$ cat src/rtl/quad_enc_pkg.sv
// Shared constants, FSM/step types and the quadrature step decoder for the
// encoder tracker.
package quad_enc_pkg;

    localparam logic [1:0] ST_00 = 2'b00;
    localparam logic [1:0] ST_01 = 2'b01;
    localparam logic [1:0] ST_11 = 2'b11;
    localparam logic [1:0] ST_10 = 2'b10;

    localparam logic DIR_CW  = 1'b1;
    localparam logic DIR_CCW = 1'b0;

    typedef enum logic {
        INIT  = 1'b0,
        TRACK = 1'b1
    } fsm_t;

    typedef enum logic [1:0] {
        STEP_NONE = 2'b00,
        STEP_CW   = 2'b01,
        STEP_CCW  = 2'b10,
        STEP_ILL  = 2'b11
    } step_t;

    // States are {a,b}; CW runs 00 -> 01 -> 11 -> 10 -> 00.
    function automatic step_t step_decode(input logic [1:0] prev_st, input logic [1:0] next_st);
        step_t res;
        if (prev_st == next_st) begin
            res = STEP_NONE;
        end else if ((prev_st ^ next_st) == 2'b11) begin
            res = STEP_ILL;
        end else begin
            case (prev_st)
                ST_00:   res = (next_st == ST_01) ? STEP_CW : STEP_CCW;
                ST_01:   res = (next_st == ST_11) ? STEP_CW : STEP_CCW;
                ST_11:   res = (next_st == ST_10) ? STEP_CW : STEP_CCW;
                ST_10:   res = (next_st == ST_00) ? STEP_CW : STEP_CCW;
                default: res = STEP_ILL;
            endcase
        end
        return res;
    endfunction

endpackage

$ cat src/rtl/quad_enc_channel.sv
// One encoder channel: pin synchronisers, debouncers, INIT/TRACK FSM,
// step decoder and wrapping position counter.
module quad_enc_channel
    import quad_enc_pkg::*;
#(
    parameter int DEB_CYCLES = 80,
    parameter int POS_W      = 16,
    parameter int COUNT_X4   = 1
) (
    input  logic             clk,
    input  logic             rst,
    input  logic             a,
    input  logic             b,
    input  logic             clr,
    output logic [POS_W-1:0] pos,
    output logic             cw,
    output logic             ccw,
    output logic             dir,
    output logic             err
);

    localparam int               CNT_W    = $clog2(DEB_CYCLES);
    localparam logic [CNT_W-1:0] CNT_LAST = CNT_W'(DEB_CYCLES - 1);
    localparam logic [CNT_W-1:0] CNT_ONE  = CNT_W'(1);
    localparam logic [POS_W-1:0] POS_ONE  = POS_W'(1);

    logic [1:0]       sync1_r;
    logic [1:0]       sync2_r;
    logic [1:0]       filt_r;
    logic [1:0]       filt_nxt_s;
    logic [CNT_W-1:0] deb_cnt_r     [2];
    logic [CNT_W-1:0] deb_cnt_nxt_s [2];
    logic [CNT_W-1:0] stb_cnt_r;
    fsm_t             state_r;
    step_t            step_s;
    logic             up_s;
    logic             dn_s;
    logic             ill_s;

    // Per-pin debounce; bit 1 is A and bit 0 is B so filt_r reads as {a,b}
    always_comb begin
        filt_nxt_s = filt_r;
        for (int i = 0; i < 2; i++) begin
            deb_cnt_nxt_s[i] = '0;
            if (sync2_r[i] != filt_r[i]) begin
                if (deb_cnt_r[i] == CNT_LAST) begin
                    filt_nxt_s[i]    = sync2_r[i];
                    deb_cnt_nxt_s[i] = '0;
                end else begin
                    deb_cnt_nxt_s[i] = deb_cnt_r[i] + CNT_ONE;
                end
            end else begin
                deb_cnt_nxt_s[i] = '0;
            end
        end
    end

    // Decode filtered-state changes; x1 keeps only the steps landing on the 00 detent
    always_comb begin
        up_s  = 1'b0;
        dn_s  = 1'b0;
        ill_s = 1'b0;
        if (state_r == TRACK) begin
            step_s = step_decode(filt_r, filt_nxt_s);
        end else begin
            step_s = STEP_NONE;
        end
        case (step_s)
            STEP_CW:  up_s  = (COUNT_X4 != 32'sd0) || (filt_nxt_s == ST_00);
            STEP_CCW: dn_s  = (COUNT_X4 != 32'sd0) || (filt_nxt_s == ST_00);
            STEP_ILL: ill_s = 1'b1;
            default:  ill_s = 1'b0;
        endcase
    end

    // Synchronisers, debounce state and INIT/TRACK sequencing
    always_ff @(posedge clk or posedge rst) begin
        if (rst) begin
            sync1_r      <= 2'b00;
            sync2_r      <= 2'b00;
            filt_r       <= 2'b00;
            deb_cnt_r[0] <= '0;
            deb_cnt_r[1] <= '0;
            stb_cnt_r    <= '0;
            state_r      <= INIT;
        end else begin
            sync1_r      <= {a, b};
            sync2_r      <= sync1_r;
            filt_r       <= filt_nxt_s;
            deb_cnt_r[0] <= deb_cnt_nxt_s[0];
            deb_cnt_r[1] <= deb_cnt_nxt_s[1];
            if (state_r == INIT) begin
                if (sync2_r != filt_r) begin
                    stb_cnt_r <= '0;
                end else if (stb_cnt_r == CNT_LAST) begin
                    stb_cnt_r <= '0;
                    state_r   <= TRACK;
                end else begin
                    stb_cnt_r <= stb_cnt_r + CNT_ONE;
                end
            end else begin
                stb_cnt_r <= '0;
            end
        end
    end

    // Registered outputs; clear wins over a same-cycle step but its pulse still fires
    always_ff @(posedge clk or posedge rst) begin
        if (rst) begin
            pos <= '0;
            cw  <= 1'b0;
            ccw <= 1'b0;
            dir <= DIR_CCW;
            err <= 1'b0;
        end else begin
            cw  <= up_s;
            ccw <= dn_s;
            if (up_s) begin
                dir <= DIR_CW;
            end else if (dn_s) begin
                dir <= DIR_CCW;
            end else begin
                dir <= dir;
            end
            if (clr) begin
                pos <= '0;
                err <= 1'b0;
            end else begin
                if (up_s) begin
                    pos <= pos + POS_ONE;
                end else if (dn_s) begin
                    pos <= pos - POS_ONE;
                end else begin
                    pos <= pos;
                end
                err <= err | ill_s;
            end
        end
    end

endmodule

$ cat src/rtl/quad_enc_tracker.sv
// Multi-channel quadrature encoder tracker: one independent channel per
// A/B pin pair, positions flattened channel-major onto pos.
module quad_enc_tracker #(
    parameter int CHANNELS   = 2,
    parameter int DEB_CYCLES = 80,
    parameter int POS_W      = 16,
    parameter int COUNT_X4   = 1
) (
    input  logic                      clk,
    input  logic                      rst,
    input  logic [CHANNELS-1:0]       a,
    input  logic [CHANNELS-1:0]       b,
    input  logic [CHANNELS-1:0]       clr,
    output logic [CHANNELS*POS_W-1:0] pos,
    output logic [CHANNELS-1:0]       cw,
    output logic [CHANNELS-1:0]       ccw,
    output logic [CHANNELS-1:0]       dir,
    output logic [CHANNELS-1:0]       err
);

    for (genvar i = 0; i < CHANNELS; i++) begin : gen_ch
        quad_enc_channel #(
            .DEB_CYCLES (DEB_CYCLES),
            .POS_W      (POS_W),
            .COUNT_X4   (COUNT_X4)
        ) u_ch (
            .clk (clk),
            .rst (rst),
            .a   (a[i]),
            .b   (b[i]),
            .clr (clr[i]),
            .pos (pos[i*POS_W +: POS_W]),
            .cw  (cw[i]),
            .ccw (ccw[i]),
            .dir (dir[i]),
            .err (err[i])
        );
    end

endmodule

$ cat config.mk
export PLATFORM = ihp-sg13g2
export DESIGN_NAME = quad_enc_tracker
export DESIGN_NICKNAME = d
export VERILOG_FILES = /design/src/rtl/quad_enc_pkg.sv /design/src/rtl/quad_enc_channel.sv /design/src/rtl/quad_enc_tracker.sv
export SDC_FILE = /design/constraint.sdc
export NUM_CORES = 1
export LEC_CHECK = 0
export CAP_MARGIN = 20
export CORE_MARGIN = 18
export CORE_UTILIZATION = 23
export CTS_BUF_LIST = sg13g2_buf_4 sg13g2_buf_8
export CTS_CLUSTER_DIAMETER = 50
export CTS_CLUSTER_SIZE = 6
export DETAILED_ROUTE_END_ITERATION = 7
export DONT_BUFFER_PORTS = 1
export GPL_TIMING_DRIVEN = 0
export PLACE_DENSITY = 0.39
export SYNTH_ARGS = -nofsm -noshare
export SYNTH_HDL_FRONTEND = slang
export SYNTH_SLANG_ARGS = --single-unit
$ cat constraint.sdc
create_clock -name clk -period 2.8 [get_ports clk]
set_input_delay 0.14 -clock clk [delete_from_list [all_inputs] [get_ports clk]]
set_output_delay 0.14 -clock clk [all_outputs]
set_load 0.01 [all_outputs]
== Yosys cells after proc, flatten, opt, wreduce, memory -nomap -nowiden ==
Cells that the tools add are included.
W data, S select, Z words.

* Bitwise operators: 4
* Muxes and demuxes: 62
* Add/sub/neg operators: 10
* Reductions and logical operators: 8
* Equal/unequal tests: 34

{| class="wikitable"
|+ Operators by type and width
! kind !! number
|-
| $mux W7 || 14
|-
| $mux W16 || 6
|-
| $add A7 B1 Y7 const B || 6
|-
| $eq A7 B7 Y1 const B || 6
|-
| $add A16 B1 Y16 const B || 2
|-
| $sub A16 B1 Y16 const B || 2
|-
| $eq A2 B2 Y1 const B || 14
|-
| $mux W2 || 14
|-
| $mux W1 || 26
|-
| $pmux W2 S4 || 2
|-
| $eq A2 B1 Y1 const B || 6
|-
| $logic_not A2 Y1 || 4
|-
| $reduce_bool A3 Y1 || 2
|-
| $eq A2 B2 Y1 || 2
|-
| $ne A1 B1 Y1 || 4
|-
| $ne A2 B2 Y1 || 2
|-
| $reduce_bool A2 Y1 || 2
|-
| $xor A2 B2 Y2 || 2
|-
| $or A1 B1 Y1 || 2
|}

* Flip-flop bits (word level): 96

== Depth between registers and ports, before layout ==
* Depth in word-level cells: 14
* Gate-level depth with buffers: 11
* Mapped depth without buffers: 8

== Hierarchy ==
From an unflattened synthesis, not the netlist that was laid out.

* Cells, all modules: 558
* Area total of the unflattened synthesis: 9405.2 µm²

{| class="wikitable"
|+ By module, submodules not included
! module !! instances !! sequential area each (µm²) !! cells each !! area each (µm²)
|-
| quad_enc_channel || 2 || 2351.5 || 279 || 4702.6
|}

== Worst setup path after synthesis ==
No wires, ideal clock.

* Path type: flip-flop to flip-flop
* Start: reg gen_ch[0].u_ch.deb_cnt_r[8] (netlist name)
* End: reg gen_ch[0].u_ch.pos[11]
* Required time: 2.678 ns
* Stages on the path, launching flop included: 12
* Path buffers: 3
* Arrival: 1.393 ns
* Path slack: 1.285 ns
* Path through: dfrbpq_1 nand4_1 buf_4 nor3_1 a21o_1 and4_1 buf_4 nand2_1 inv_2 buf_8 a21o_1 mux2_1

* Longest elaborated chain between the ends: 13
* Elaborated cells on any way between the ends: 25
* Classes of those cells: eq/ne: 8; mux: 14; bitwise: 1; reduce/logical: 2

{| class="wikitable"
|+ RTL lines
! item !! line !! text
|-
| start, declared || quad_enc_channel.sv:31 || <nowiki>logic [CNT_W-1:0] deb_cnt_r [2];</nowiki>
|-
| $eq A7 B7 Y1 (*) || quad_enc_channel.sv:46 || <nowiki>if (deb_cnt_r[i] == CNT_LAST) begin</nowiki>
|-
| $mux W1 (*) || quad_enc_channel.sv:46 ||
|-
| $mux W1 (*) || quad_enc_channel.sv:45 || <nowiki>if (sync2_r[i] != filt_r[i]) begin</nowiki>
|-
| $eq A2 B2 Y1 (tied with other cells) || quad_enc_pkg.sv:36 || <nowiki>ST_11: res = (next_st == ST_10) ? STEP_CW : STEP_CCW;</nowiki>
|-
| $mux W2 (on tied branches) || - ||
|-
| $pmux W2 S4 || quad_enc_pkg.sv:33 || <nowiki>case (prev_st)</nowiki>
|-
| $mux W2 || quad_enc_pkg.sv:30 || <nowiki>end else if ((prev_st ^ next_st) == 2'b11) begin</nowiki>
|-
| $mux W2 (*) || quad_enc_pkg.sv:28 || <nowiki>if (prev_st == next_st) begin</nowiki>
|-
| $mux W2 (*) || quad_enc_channel.sv:63 || <nowiki>if (state_r == TRACK) begin</nowiki>
|-
| $eq A2 B1 Y1 (*) || quad_enc_channel.sv:68 || <nowiki>case (step_s)</nowiki>
|-
| $mux W1 (*) || quad_enc_channel.sv:68 ||
|-
| named net gen_ch[0].u_ch.up_s || quad_enc_channel.sv:36 || <nowiki>logic up_s;</nowiki>
|-
| $mux W16 || quad_enc_channel.sv:129 || <nowiki>if (up_s) begin</nowiki>
|-
| $mux W16 || quad_enc_channel.sv:125 || <nowiki>if (clr) begin</nowiki>
|-
| end signal, assigned || quad_enc_channel.sv:130 || <nowiki>pos <= pos + POS_ONE;</nowiki>
|-
| end signal, assigned || quad_enc_channel.sv:132 || <nowiki>pos <= pos - POS_ONE;</nowiki>
|-
| end signal, assigned || quad_enc_channel.sv:134 || <nowiki>pos <= pos;</nowiki>
|-
| end, declared || quad_enc_channel.sv:15 || <nowiki>output logic [POS_W-1:0] pos,</nowiki>
|}

Mark *: on every way through the listed nets, which the timed path passes. The rest lies on a longest branch.
A chain may end at the register's enable or synchronous reset.

== Worst setup path after layout ==
* Start: reg gen_ch[0].u_ch.deb_cnt_r[1] (netlist name)
* End: reg gen_ch[0].u_ch.pos[11]

Same word-level chain as after synthesis.

==> impl_metrics.env <==
export IMPL_status="finished with violations"
export IMPL_violations="fanout limit"
export IMPL_synth_top_area_cell="dfrbpq_1"
export IMPL_synth_comb_area_leader="simple AND/OR/NAND/NOR gates"
export IMPL_metal3_usage_pct=6.717
export IMPL_grt_util_all_layers_pct=4.172
export IMPL_hold_viol_final=0
export IMPL_root_buffer="buf_8"
export IMPL_cts_sinks=96
export IMPL_synth_distinct_cells=40
export IMPL_rows=54
export IMPL_hpwl_um=13740
export IMPL_cp_top_family="buffers and inverters"
export IMPL_p_per_area_mw_per_mm2=261.6
export IMPL_setup_viol=0
export IMPL_grt_pass1_vias=4123
export IMPL_wl_per_cell_um=28.20
export IMPL_clock_latency_ns=0.23
export IMPL_max_vdd_ir_drop_mv=2.885
export IMPL_metal2_usage_pct=10.34
export IMPL_path_cells="nand4_1 > buf_4 > nor3_1 > a21o_1 > and4_1 > buf_4 > buf_1 > nand2_1 > inv_2 > buf_8 > buf_1 > a21o_1 > mux2_1"
export IMPL_end_kind="register"
export IMPL_firstDrtPassIters=4
export IMPL_ctsLongestPathBuffers=2
export IMPL_yosysWarningCount=1
export IMPL_dp_cells=617
export IMPL_syn_to_final_growth_pct=7.209
export IMPL_rsz0062_at_grt="no"
export IMPL_finalMaxSlewViolations=0
export IMPL_yosysMostFrequentCell="dfrbpq_1"
export IMPL_p_int_mw=2.341
export IMPL_die_h_um=242.3
export IMPL_top_usage_layer="Metal2"
export IMPL_nets=648
export IMPL_cts_buffers=17
export IMPL_max_slew_margin_rel_pct=84.34
export IMPL_cp_max_fo=8
export IMPL_critPathArrivalTime_ns=2.25
export IMPL_gp_congestion=0.4657
export IMPL_grt_overflow=0
export IMPL_initial_core_util_pct=23.29
export IMPL_cap_violations=0
export IMPL_crit_slowest_cell="dfrbpq_1"
export IMPL_postRouteAntennaNets=0
export IMPL_cts_resized=0
export IMPL_drive_gt1_share_pct=8.464
export IMPL_grt_antenna_before_repair=0
export IMPL_synth_simple_area_share_pct=26.06
export IMPL_grt_metal4_usage_pct=0
export IMPL_wl_um=17990
export IMPL_fin_crit_ns=2.136
export IMPL_slowest_delay_ns=0.22
export IMPL_grt_max_degree=17
export IMPL_cts_tree="done"
export IMPL_combPwrFrac_pct=2.6
export IMPL_via_per_inst=6.406
export IMPL_cts_setup_buffers=0
export IMPL_hp_class="in -> reg"
export IMPL_dp_slack_ns=0.6699
export IMPL_drt_initial_drc_count=172
export IMPL_ys_seq_area_share_pct=48.04
export IMPL_die_area_sq_mm=0.05872
export IMPL_cts_clk_slew_worst_paths_ns=0.03
export IMPL_synthTopCellsByArea="dfrbpq_1 48%, nor2_1 6.5%, mux2_1 5.9%"
export IMPL_ys_ff_latch=96
export IMPL_tightest_slew_ns=0.3926
export IMPL_synth_xor_area_share_pct=5.486
export IMPL_fmax_mhz=468.1
export IMPL_worstPathRequired_ns=2.92
export IMPL_synthesis_area_sq_mm=0.009791
export IMPL_synth_commonest_cells="96 x dfrbpq_1, 88 x nor2_1, 32 x mux2_1"
export IMPL_swShare_pct=14.66
export IMPL_num_antenna_cells=0
export IMPL_htreeDepth=4
export IMPL_finalCritPeriodShare_pct=76.30
export IMPL_syn_nets=592
export IMPL_seqPwrFrac_pct=68.7
export IMPL_p_sw_uw=402.4
export IMPL_power_leakage_nw=2014
export IMPL_ios=48
export IMPL_critical_path_class="reg -> reg"
export IMPL_critPathLaunchType="register"
export IMPL_portBuffers=0
export IMPL_fanout_violations=1
export IMPL_drc_errors=0
export IMPL_path_buf_inv=6
export IMPL_final_cell_count_no_fill=638
export IMPL_vias=4087
export IMPL_tns_ns=0
export IMPL_yosysTopAreaCellShare_pct=48.04
export IMPL_grt_first_pass_wirelength_um=28120
export IMPL_postSynthCellCount=584
export IMPL_core_area_sq_mm=0.04203
export IMPL_synthFlopType="dfrbpq_1"
export IMPL_synth_compound_area_share_pct=6.943
export IMPL_setup_ws_ns=0.6637
export IMPL_die_w_um=242.3
export IMPL_tap_cells=0
export IMPL_clock_skew_final_ns=0.004674
export IMPL_avgSynthCellArea_sq_um=16.76
export IMPL_r2r_setup_slack_ns=0.66
export IMPL_muxShareOfSynthArea_pct=6.135
export IMPL_clockPowerShare_pct=28.6
## worst register-to-register path, stage delays in order (launching register included)
cell	delay, ns
dfrbpq_1	0.22
nand4_1	0.13
buf_4	0.12
nor3_1	0.21
a21o_1	0.13
and4_1	0.14
buf_4	0.10
buf_1	0.17
nand2_1	0.17
inv_2	0.07
buf_8	0.08
buf_1	0.17
a21o_1	0.16
mux2_1	0.15
## cell type report
class                   instances  area [sq um]
clock buffers                  17         401.0
inverters                      26         154.2
fillers                      2885         31540
plain buffers                  48         564.3
multi-input cells             414          4369
flip-flops and latches         96          4703
repair buffers                 37         304.8
## logic make-up (layout without fill, tap and decap cells)
family,Yosys count,after routing
and+or+nand+nor,278,278
DFF,96,96
buffers and inverters,74,128
AOI/OAI and AO/OA,66,66
xor gates and xnor gates,37,37
muxes,33,33
## cell usage in the layout (no fill, tap or decap), drive strengths merged, types with 11 or more instances in the layout
cell type / count
dfrbpq: 96
nand4: 11
xor2: 19
a22oi: 19
nor4: 11
nor2b: 31
nand2b: 13
mux2: 33
xnor2: 18
and2: 15
inv: 26
o21ai: 19
nor2: 89
nand2: 34
a21oi: 17
nand3: 18
buf: 97
nor3: 25
## sequential cells by signal, summed over array words and instances, names as in the netlist
name	flops
gen_ch.u_ch.pos	32
gen_ch.u_ch.deb_cnt_r	28
gen_ch.u_ch.stb_cnt_r	14
gen_ch.u_ch.filt_r	4
gen_ch.u_ch.sync1_r	4
gen_ch.u_ch.sync2_r	4
gen_ch.u_ch.ccw	2
gen_ch.u_ch.cw	2
gen_ch.u_ch.dir	2
gen_ch.u_ch.err	2
gen_ch.u_ch.state_r	2
## stage by stage
stage	hold slack, ns	power (mW)	util, %	instance area (sq um)
floorplan	0.1722	1.953	-	9791
global placement	0.1724	1.975	23.29	9791
detailed placement	0.1724	1.977	23.86	10030
CTS	0.06895	2.780	24.97	10500
global route	0.07166	2.830	24.97	10500
finish	0.08862	2.746	24.97	10500
## worst paths after layout
path,startpoint,end,cells after the start
max,gen_ch[0].u_ch.deb_cnt_r[1]$_DFF_PP0_,gen_ch[0].u_ch.pos[11]$_DFFE_PP0P_,13
min,clr[1],gen_ch[1].u_ch.pos[11]$_DFFE_PP0P_,2
min reg2reg,gen_ch[1].u_ch.sync1_r[1]$_DFF_PP0_,gen_ch[1].u_ch.sync2_r[1]$_DFF_PP0_,0
min in group asynchronous,rst,gen_ch[0].u_ch.pos[15]$_DFFE_PP0P_,2
max reg2reg,gen_ch[0].u_ch.deb_cnt_r[1]$_DFF_PP0_,gen_ch[0].u_ch.pos[11]$_DFFE_PP0P_,13
max in group asynchronous,rst,gen_ch[0].u_ch.deb_cnt_r[3]$_DFF_PP0_,5
## per-layer routing
metal	up-vias	wire length, um	part of all wire, %
Metal1	2167	-	-
Metal4	0	129	0.72
Metal5	-	0	0
Metal2	1877	10000	56
Metal3	43	7856	44
## what timing repair did
item,4_1_cts,5_1_grt
hold endpoints to repair,4,0
hold buffers,4,0
setup endpoints to repair,0,0
## power groups by stage
stage          combinational [mW]  clock, mW  sequential [mW]
2_1_floorplan              0.0445          0             1.91
3_3_place_gp               0.0589          0             1.92
3_5_place_dp               0.0716          0             1.91
4_1_cts                    0.0748      0.818             1.89
5_1_grt                    0.0826      0.860             1.89
6_report                   0.0716      0.787             1.89
Note: power is estimated with default switching activity, not from simulation.
